[config.mk]
export PLATFORM = asap7
export DESIGN_NAME = msg_rom_arbiter
export DESIGN_NICKNAME = d
export VERILOG_FILES = /design/src/rtl/rc4_pkg.sv /design/src/rtl/rr_arbiter.sv /design/src/rtl/msg_rom_arbiter.sv
export SDC_FILE = /design/constraint.sdc
export NUM_CORES = 1
export LEC_CHECK = 0
export ABC_AREA = 1
export BUFFER_PORTS_ARGS = -buffer_cell BUFx2_ASAP7_75t_R
export CAP_MARGIN = 10
export CORE_AREA = 3 3 9.3 10.7
export CORNER = BC
export CTS_CLUSTER_DIAMETER = 8
export DETAILED_ROUTE_END_ITERATION = 6
export DIE_AREA = 0 0 12.3 13.7
export GPL_ROUTABILITY_DRIVEN = 0
export PLACE_DENSITY = 0.75
export SLEW_MARGIN = 10
export SYNTH_ARGS = -nofsm -noshare
export SYNTH_HDL_FRONTEND = slang
export SYNTH_SLANG_ARGS = --single-unit
[constraint.sdc]
# times in ps, capacitances in fF
create_clock -name clk -period 390 [get_ports clk]
set_input_delay 78 -clock clk [delete_from_list [all_inputs] [get_ports clk]]
set_output_delay 78 -clock clk [all_outputs]
set_load 0.5 [all_outputs]
[src/rtl/rc4_pkg.sv]
// rc4_pkg: shared widths and types for the RC4 key-search datapath
package rc4_pkg;
  localparam int MSG_LEN = 32;
  localparam int MSG_ADDR_W = 5;
  localparam int BYTE_W = 8;
  typedef logic [BYTE_W-1:0] byte_t;
endpackage

[src/rtl/rr_arbiter.sv]
// rr_arbiter: combinational round-robin arbiter, search starts just after ptr
module rr_arbiter #(
  parameter int N = 4
) (
  input  logic [N-1:0]         req,
  input  logic [$clog2(N)-1:0] ptr,
  output logic [N-1:0]         gnt,
  output logic [$clog2(N)-1:0] gnt_idx
);
  localparam int W = $clog2(N);
  logic found;
  logic [W-1:0] idx;
  always_comb begin
    gnt = '0;
    gnt_idx = '0;
    found = 1'b0;
    idx = '0;
    for (int i = 1; i <= N; i++) begin
      idx = W'((int'(ptr) + i) % N);
      if (!found && req[idx]) begin
        found = 1'b1;
        gnt[idx] = 1'b1;
        gnt_idx = idx;
      end
    end
  end
endmodule

[src/rtl/msg_rom_arbiter.sv]
// msg_rom_arbiter: round-robin sharing of the message ROM read port, tagged broadcast read data
module msg_rom_arbiter
  import rc4_pkg::*;
#(
  parameter int N_REQ = 4,
  parameter int ADDR_W = MSG_ADDR_W,
  parameter int DATA_W = BYTE_W,
  parameter int ROM_LAT = 1
) (
  input  logic                    clk,
  input  logic                    reset,
  input  logic [N_REQ-1:0]        req,
  input  logic [N_REQ*ADDR_W-1:0] req_addr,
  output logic [N_REQ-1:0]        gnt,
  output logic [ADDR_W-1:0]       rom_address,
  input  logic [DATA_W-1:0]       rom_q,
  output logic [DATA_W-1:0]       rdata,
  output logic [N_REQ-1:0]        rdata_valid,
  output logic                    busy
);
  localparam int PW = $clog2(N_REQ);
  logic [PW-1:0] ptr, gnt_idx;
  logic [N_REQ-1:0] arb_gnt;
  logic [ADDR_W-1:0] last_addr;
  // one-hot owner per stage; all-zero marks an empty slot
  logic [ROM_LAT-1:0][N_REQ-1:0] tags;
  rr_arbiter #(.N(N_REQ)) u_arb (.req(req), .ptr(ptr), .gnt(arb_gnt), .gnt_idx(gnt_idx));
  always_comb begin
    gnt = reset ? '0 : arb_gnt;
    rom_address = |gnt ? req_addr[int'(gnt_idx)*ADDR_W +: ADDR_W] : last_addr;
    rdata = rom_q;
    rdata_valid = reset ? '0 : tags[ROM_LAT-1];
    busy = |req || |tags;
  end
  always_ff @(posedge clk) begin
    if (reset) begin
      ptr <= PW'(N_REQ - 1);
      last_addr <= '0;
      tags <= '0;
    end else begin
      if (|gnt) begin
        ptr <= gnt_idx;
        last_addr <= rom_address;
      end
      tags[0] <= gnt;
      for (int i = 1; i < ROM_LAT; i++) tags[i] <= tags[i-1];
    end
  end
endmodule
==> results of run 1 <==
==> worst max-delay path by stage <==
stage | slack [ps] | end | startpoint | cells past startpoint
after floorplan | 35 | rom_address[0] | req[0] | 12
after global placement | 6 | rom_address[1] | req[1] | 15
after detailed placement | 3 | rom_address[2] | req[0] | 15
after CTS | 1 | rom_address[0] | ptr[0] | 12
after global routing | -0.4 | rom_address[2] | ptr[0] | 15
final | 11 | rom_address[0] | ptr[0] | 13
==> worst reg2reg max path, delay by kind of cell (launching register included) <==
kind	cells	stage delay, ps
AOI/OAI and AO/OA	4	59
buffers and inverters	4	66
DFF	1	43
and+or+nand+nor	6	89
==> logic make-up (layout without fill, tap and decap cells) <==
logic type,count (synthesis),in the layout,synth area share [%]
buf+inv,42,89,13.3
xor+xnor,1,1,0.770
compound gates,48,48,24.8
simple gates,90,90,47.0
flops,11,11,14.1
==> metrics by stage <==
stage | area (um2) | util, %
6_report | 28.0 | 61.3
5_1_grt | 28.0 | 61.3
4_1_cts | 26.9 | 58.9
3_5_place_dp | 26.2 | 57.3
3_3_place_gp | 26.2 | 57.3
2_1_floorplan | 22.7 | -
==> power by group <==
part	internal [W]	switching, W
combinational	0.000224	0.000353
clock	0.0000136	0.0000141
sequential	0.0000696	0.00000864
==> placed cells by master, fill, tap and decap left out, drive strengths merged <==
cell	Yosys	layout
BUF	15	62
NAND2	34	34
INV	27	27
OAI21	24	24
NAND3	24	24
AOI21	21	21
NOR2	20	20
DFFHQN	11	11
AND2	7	7
AND4	2	2
NOR3	2	2
XOR2	1	1
AND3	1	1
AOI211	1	1
AO32	1	1
AO21	1	1
==> state kept, by name (all words and copies together) (netlist names) <==
register   count
last_addr      5
ptr            2
tags           4
==> repair_timing <==
| action | in CTS | in global routing |
|---|---|---|
| cloned | 0 | 0 |
| pin swaps | 1 | 6 |
| endpoints found under the setup margin | 5 | 5 |
| resized for setup | 1 | 13 |
| setup buffers | 4 | 6 |
| hold buffers | 0 | 0 |
==> cell type report <==
cell class	instances	area, um2	area share (%)
Tap cell	54	1.57	5.63
Clock buffer	4	0.292	1.04
Sequential cell	11	3.24	11.6
Inverter	27	1.30	4.64
Timing Repair Buffer	58	4.91	17.6
Multi-Input combinational cell	139	16.7	59.6
==> routing by layer <==
layer  track usage (%)  wire [um]
M7                   0          0
M3                6.72        236
M2                6.61        168
M4                1.47         45
M6              0.0731          0
M5                1.97         39
==> flow_summary.yaml, run 1 <==
route:
  routed_wl_um: 489
  avgRoutedWirePerCell_um: 1.67
  ant_nets: 0
  drtIter0Drc: 30
  first_pass_iters: 2
  vias: 1666
  viasPerCell: 5.69
  drc_errors: 0
global_route:
  grtUsageTotal_pct: 3.45
  grt_first_pass_wirelength_um: 760
  gr-total-overflow: 0
  grt_max_degree: 11
  first_global_vias: 1622
yosys:
  ys_ff_latch: 11
  synth_top_cell_area_share_pct: 16.9
  netlist_area_um2: 22.7
  ys_warn_count: 1
  syn_area_per_cell_um2: 0.118
  syn_nets: 226
  synthArstFlopShare_pct: 0
  synth_seq_area_share_pct: 14.1
  ys_top_cells_by_area: "NAND3x1 17%, DFFHQNx1 14%, OAI21x1 12%, AOI21x1 11%, NAND2x1 10%"
  dominantRegCellSynth: "DFFHQNx1"
  synthCells: 192
  ys_top_cells_by_count: "26 x NAND2x1, 24 x NAND3x1, 24 x OAI21x1"
  synth_top_cell_by_area: "NAND3x1"
  synth_most_common_cell: "NAND2x1"
  synth_cell_type_count: 24
timing:
  timing.final.crit_period_ps: 379
  setup_viol: 0
  tightest_slew_ps: 53.5
  worst_slack_ps: 11.2
  setup_tns_ps: 0
  finalHoldViolCount: 0
  fin_worst_skew_ps: 1.32
  max_freq_ghz: 2.64
  drv_slew: 0
  slew_headroom_pct: 83.3
  fin_crit_sh_pct: 97.1
  timing.hold.ws_ps: 54.0
worst_hold_path:
  hold_start: "last_addr[1]"
  hold_depth: 3
  hold-path-endpoint: "last_addr[1]"
  worstHoldPathType: "reg -> reg"
pwr:
  finalPower_w: 0.000684
  peakVddDrop_mv: 4.77
  p_leak_nw: 17.4
  power.density_mw_per_mm2: 24400
die:
  die_w_um: 12.3
  core_um2: 45.7
  initial_core_util_pct: 49.7
  pin_count: 56
  dieArea_um2: 169
  die_h_um: 13.7
  std_cell_rows: 27
finish:
  drive_gt1_share_pct: 38.9
  final_cell_count_no_fill: 293
  fin_nets: 274
  nFillCells: 272
  n_antenna_cell: 0
  area_growth_pct: 23.2
job:
  maxCapViolCount: 0
worst_setup_path:
  worstPathArrival_ps: 301
  r2r_setup_slack_ps: 123
  crit_chain: "BUFx6f > XOR2x1 > OAI21x1 > NAND2x2 > NOR2x2 > BUFx6f > NAND3x1 > NAND3x1 > OAI21x1 > BUFx6f > NAND3x1 > NAND2x1 > BUFx2"
  timing.rr.start: "ptr[0]"
  cp-start-kind: "flop"
  worst-path-max-fanout: 8
  crit_required_ps: 312
  critical_path.top_delay_family: "simple AND/OR/NAND/NOR gates"
  reg2regPathDepth: 14
  crit_path_top_delay_cell: "DFFHQNx2"
  critical_path.max_stage_delay_ps: 42
  cp-end-kind: "output pin"
  path_class: "reg -> out"
  worstReg2RegEnd: "last_addr[1]"
  cp_num_buf_inv: 4
clocking:
  cts.sinks: 11
  cts_tree: "built"
  htree_levels: 1
  cts_buffers: 3
  root_buffer: "BUFx2"
  clkLatencyLatePin_ps: 29
  cts_max_path_buffers: 2
  clk_pin_slew_worst_paths_ps: 15
placement:
  dp_cells: 279
  dpl.hpwl_um: 425
  io_buffers: 39
  place_ws_ps: 2.68
outcome:
  outcome: "complete, no violations"
Power figures use the tool's default switching activity.
==> run 2: changes to the inputs <==
--- a/config.mk
+++ b/config.mk
@@ -5,16 +5,15 @@
 export SDC_FILE = /design/constraint.sdc
 export NUM_CORES = 1
 export LEC_CHECK = 0
-export ABC_AREA = 1
 export BUFFER_PORTS_ARGS = -buffer_cell BUFx2_ASAP7_75t_R
 export CAP_MARGIN = 10
-export CORE_AREA = 3 3 9.3 10.7
+export CORE_AREA = 3 3 8.6 9.9
 export CORNER = BC
 export CTS_CLUSTER_DIAMETER = 8
 export DETAILED_ROUTE_END_ITERATION = 6
-export DIE_AREA = 0 0 12.3 13.7
+export DIE_AREA = 0 0 11.6 12.9
 export GPL_ROUTABILITY_DRIVEN = 0
-export PLACE_DENSITY = 0.75
+export PLACE_DENSITY = 0.78
 export SLEW_MARGIN = 10
 export SYNTH_ARGS = -nofsm -noshare
 export SYNTH_HDL_FRONTEND = slang
==> flow_summary.yaml, run 2 <==
placement:
  postPlaceCellArea_um2: 19.9
  dp_cells: 211
  io_buffers: 39
  dpl.hpwl_um: 395
yosys:
  syn_area_per_cell_um2: 0.122
  synth_seq_area_share_pct: 17.7
  synthArstFlopShare_pct: 0
  dominantRegCellSynth: "DFFHQNx1"
  ys_ff_latch: 11
  syn_nets: 182
  ys_top_cells_by_area: "DFFHQNx1 18%, AOI221x1 11%, NOR2x1 8.7%, AO21x2 6.2%, AO221x2 5.3%"
  synthCells: 148
  ys_top_cells_by_count: "18 x NOR2x1, 12 x BUFx2, 11 x AO21x2, 11 x DFFHQNx1, 10 x AOI221x1"
  synth_cell_type_count: 31
  synth_top_cell_by_area: "DFFHQNx1"
  synth_top_cell_area_share_pct: 17.7
  ys_warn_count: 1
  synth_most_common_cell: "NOR2x1"
  netlist_area_um2: 18.1
die:
  core_um2: 36.0
  std_cell_rows: 24
  die_h_um: 12.9
  dieArea_um2: 150
  die_w_um: 11.6
  initial_core_util_pct: 50.2
  pin_count: 56
worst_setup_path:
  crit_required_ps: 312
  path_class: "reg -> out"
  critPathLaunch: "ptr[1]"
  timing.rr.start: "ptr[1]"
  worstPathArrival_ps: 277
  cp-end-kind: "output pin"
  cp-start-kind: "flop"
  worst-path-max-fanout: 20
clocking:
  htree_levels: 1
  cts_tree: "built"
  root_buffer: "BUFx2"
  cts.sinks: 11
  cts-resized-gates: 0
  clk_pin_slew_worst_paths_ps: 17
  cts_buffers: 3
  hold_buffers: 0
  cts_setup_buffers: 0
  clkLatencyLatePin_ps: 30
  cts_max_path_buffers: 2
finish:
  n_antenna_cell: 0
  top_regs: "last_addr x5, tags x4, ptr x2"
  drive_gt1_share_pct: 50.3
  registers.top_by_ff_count: "last_addr"
  largest_reg_flops: 5
  area_growth_pct: 12.7
  final_common_cell: "BUFx2"
  final_cell_count_no_fill: 215
  finish.instance_area_um2: 20.4
  fin_nets: 202
  final_cell_mix: "42 x BUFx2, 18 x NOR2x1, 11 x AO21x2, 11 x DFFHQNx1, 10 x AOI221x1"
timing:
  fin_crit_sh_pct: 91.0
  timing.hold.ws_ps: 52.5
  timing.final.crit_period_ps: 355
  tightest_slew_ps: 105
  fin_worst_skew_ps: 2.43
  finalHoldViolCount: 0
  rsz0062_at_grt: "no"
  max_freq_ghz: 2.82
  setup_viol: 0
  drv_slew: 0
  setup_tns_ps: 0
  slew_headroom_pct: 67.3
route:
  vias: 1480
  viasPerCell: 6.88
  wl_m2_um: 128
  first_pass_iters: 4
  ant_nets: 0
  wl_m4_um: 67
  avgRoutedWirePerCell_um: 2.13
  drtIter0Drc: 72
  routed_wl_um: 459
  m3WireLength_um: 202
  drc_errors: 0
worst_hold_path:
  worstHoldPathType: "reg -> reg"
  hold_start: "last_addr[3]"
global_route:
  grtUsageTotal_pct: 3.71
  first_global_vias: 1424
  grt_first_pass_wirelength_um: 724
  grt_max_degree: 21
  gr-total-overflow: 0
pwr:
  finalPower_w: 0.000172
  power.density_mw_per_mm2: 8420
  peakVddDrop_mv: 3.40
  p_leak_nw: 10.7
outcome:
  outcome: "complete, no violations"
job:
  maxCapViolCount: 0
## run 2: cell types whose count changed after synthesis, moves of 9 or more
cell | previous run | this run
INVx1 | 22 | 6
NAND2x1 | 26 | 2
AOI221x1 | 0 | 10
NAND3x1 | 24 | 0
OAI21x1 | 24 | 5
AO21x2 | 0 | 11
OA21x2 | 0 | 9
AOI21x1 | 21 | 2
## run 2: routing by layer
layer | vias to the layer above | share of wire (%) | global-route usage (%)
M6 | 0 | 0 | 0.121
M5 | 8 | 13 | 3.05
M3 | 95 | 44 | 6.86
M2 | 751 | 28 | 6.12
M4 | 39 | 15 | 2.32
M7 | - | 0 | 0
M1 | 587 | - | -
## run 2: layout make-up
class                   count  area [um2]
clock buffers               4       0.452
inverters                   6       0.262
fillers                   200        15.6
multi-input cells         107        12.2
repair buffers             39        2.84
well taps                  48        1.40
flip-flops and latches     11        3.21
## run 2: through the flow
step	setup WS, ps	utilization [%]
finish	35.2	56.6
global route	23.4	56.6
CTS	35.7	56.6
detailed placement	55.2	55.3
global placement	59.0	55.3
floorplan	109	-
## run 2: critical path: stages, from the launching register on
cell and delay (ps):
DFFHQNx1 77, AOI21x1 60, AO221x2 40, AO32x1 20
AO21x1 17, AO21x2 16, BUFx2 13
## run 2: power breakdown
| group | internal (W) | total (W) | switching (W) |
|---|---|---|---|
| clock | 0.0000275 | 0.0000426 | 0.0000151 |
| sequential | 0.0000495 | 0.0000570 | 0.00000744 |
| combinational | 0.0000376 | 0.0000722 | 0.0000345 |
| total | 0.000115 | 0.000172 | 0.0000570 |
## run 2: worst paths after layout
kind | slack [ps] | cells past startpoint | end
worst min-delay path | 53 | 2 | last_addr[3]
worst min register to register | 53 | 2 | last_addr[3]
worst max register to register | 148 | 5 | last_addr[0]
worst max-delay path | 35 | 6 | rom_address[2]
## run 2: cells by family after synthesis
kind of cell / share of synthesized area, %
AO/OA/AOI/OAI: 44.6
AND/OR/NAND/NOR: 23.0
buffers and inverters: 14.7
flip-flops: 17.7
==> run 3: changes to the inputs <==
--- a/config.mk
+++ b/config.mk
@@ -7,13 +7,13 @@
 export LEC_CHECK = 0
 export BUFFER_PORTS_ARGS = -buffer_cell BUFx2_ASAP7_75t_R
 export CAP_MARGIN = 10
-export CORE_AREA = 3 3 8.6 9.9
+export CORE_AREA = 3 3 9.3 10.7
 export CORNER = BC
 export CTS_CLUSTER_DIAMETER = 8
 export DETAILED_ROUTE_END_ITERATION = 6
-export DIE_AREA = 0 0 11.6 12.9
+export DIE_AREA = 0 0 12.3 13.7
 export GPL_ROUTABILITY_DRIVEN = 0
-export PLACE_DENSITY = 0.78
+export PLACE_DENSITY = 0.64
 export SLEW_MARGIN = 10
 export SYNTH_ARGS = -nofsm -noshare
 export SYNTH_HDL_FRONTEND = slang
==> flow_summary.yaml, run 3 (synthesis results as in run 2) <==
outcome:
  outcome: "complete, no violations"
global_route:
  grtUsageTotal_pct: 3.35
  first_global_vias: 1436
  grt_first_pass_wirelength_um: 721
  gr-total-overflow: 0
  grt_max_degree: 21
finish:
  fin_nets: 203
  area_growth_pct: 14.2
  top_regs: "last_addr x5, tags x4, ptr x2"
  final_cell_mix: "42 x BUFx2, 18 x NOR2x1, 11 x AO21x2, 11 x DFFHQNx1, 10 x AOI221x1"
  n_antenna_cell: 0
  final_common_cell: "BUFx2"
  nFillCells: 252
  multiInputGateArea_um2: 12.2
  drive_gt1_share_pct: 50.6
  regArea_um2: 3.21
  registers.top_by_ff_count: "last_addr"
  largest_reg_flops: 5
  finish.instance_area_um2: 20.7
worst_setup_path:
  cpMostUsedCell: "BUFx2"
  crit_required_ps: 312
  timing.rr.start: "ptr[0]"
  critical_path.max_stage_delay_ps: 43
  crit_path_top_delay_cell: "AOI21x1"
  cp-start-kind: "primary input"
  r2r_setup_slack_ps: 178
  crit_cells: 7
  cp-end-kind: "output pin"
  cp_num_buf_inv: 2
  worstPathArrival_ps: 258
  crit_chain: "BUFx2 > AOI21x1 > AO221x2 > AO32x1 > AO21x1 > AO21x2 > BUFx2"
  worst-path-max-fanout: 15
  path_class: "in -> out"
  reg2regPathDepth: 5
  critical_path.top_delay_family: "compound AO/OA/AOI/OAI gates"
  worstReg2RegEnd: "last_addr[3]"
route:
  viasPerCell: 6.87
  drc_errors: 0
  drtIter0Drc: 85
  avgRoutedWirePerCell_um: 2.14
  first_pass_iters: 4
  routed_wl_um: 476
  vias: 1525
  ant_nets: 0
clocking:
  clkLatencyLatePin_ps: 30
  root_buffer: "BUFx2"
  htree_levels: 1
  cts.sinks: 11
  cts_max_path_buffers: 2
  clk_pin_slew_worst_paths_ps: 17
  hold_buffers: 0
  cts-resized-gates: 0
  cts_tree: "built"
  cts_buffers: 3
  cts_setup_buffers: 0
die:
  core_um2: 45.7
  die_w_um: 12.3
  pin_count: 56
  std_cell_rows: 27
  initial_core_util_pct: 39.6
  dieArea_um2: 169
  die_h_um: 13.7
placement:
  io_buffers: 39
  postPlaceCellArea_um2: 20.2
  place_ws_ps: 56.1
  dpl.hpwl_um: 408
timing:
  tightest_slew_ps: 89.6
  fin_crit_sh_pct: 86.2
  slew_headroom_pct: 72.0
  max_freq_ghz: 2.98
  timing.final.crit_period_ps: 336
  drv_slew: 0
  fin_worst_skew_ps: 1.65
  setup_viol: 0
  setup_tns_ps: 0
  rsz0062_at_grt: "no"
  finalHoldViolCount: 0
  worst_slack_ps: 54.0
worst_hold_path:
  worstHoldPathType: "reg -> reg"
  hold_start: "last_addr[2]"
  hold-path-endpoint: "last_addr[2]"
  hold_depth: 2
pwr:
  finalPower_w: 0.000173
  p_sw_share_pct: 33.7
  p_clk_share_pct: 25.0
  power_frac_comb_pct: 42.9
  power.internal_w: 0.000115
  switchingPower_w: 0.0000584
  p_leak_nw: 10.8
  power.density_mw_per_mm2: 8400
  power_frac_seq_pct: 32.0
  peakVddDrop_mv: 1.24
job:
  maxCapViolCount: 0
-- run 3: changes by cell type in the layout (fill, tap and decap cells not counted) --
cell | before | now
BUFx3 | 0 | 1
-- run 3: layer usage --
metal / up-vias / global-route usage, % / wire, um
M7: - / 0 / 0
M6: 0 / 0 / 0
M5: 2 / 3.02 / 58
M4: 49 / 2.16 / 68
M3: 102 / 6.11 / 205
M2: 783 / 5.34 / 143
M1: 589 / - / -
-- run 3: through the flow --
| stage | hold WS (ps) | instances | util (%) |
|---|---|---|---|
| 6_report | 52.9 | 222 | 45.2 |
| 3_5_place_dp | 52.5 | 218 | 44.3 |
| 4_1_cts | 52.7 | 222 | 45.2 |
| 3_3_place_gp | 52.1 | 218 | 44.3 |
| 2_1_floorplan | 50.9 | 148 | - |
| 5_1_grt | 54.0 | 222 | 45.2 |
-- run 3: final cells by class --
type	count	area share, %
Sequential cell	11	15.5
Timing Repair Buffer	40	14.2
Multi-Input combinational cell	107	59.2
Tap cell	54	7.62
Clock buffer	4	2.19
Inverter	6	1.27
-- run 3: tightest hold or removal path, stage by stage, from the launching register on --
cell	delay, ps
DFFHQNx1	41
NOR2x1	10
AO21x2	14
-- run 3: worst max-delay path by stage --
| stage | startpoint | end | slack (ps) |
|---|---|---|---|
| CTS | req[3] | rom_address[0] | 56 |
| finish | req[3] | rom_address[0] | 54 |
| detailed placement | req[3] | rom_address[0] | 56 |
| global placement | req[3] | rom_address[0] | 58 |
| global route | req[3] | rom_address[2] | 48 |
| floorplan | req[0] | rom_address[0] | 109 |
-- run 3: power by group through the flow --
stage / logic, W / clock network, W / registers, W
2_1_floorplan: 0.0000682 / 0 / 0.0000546
3_3_place_gp: 0.0000738 / 0 / 0.0000567
3_5_place_dp: 0.0000749 / 0 / 0.0000569
4_1_cts: 0.0000749 / 0.0000440 / 0.0000555
5_1_grt: 0.0000785 / 0.0000449 / 0.0000559
6_report: 0.0000745 / 0.0000434 / 0.0000556
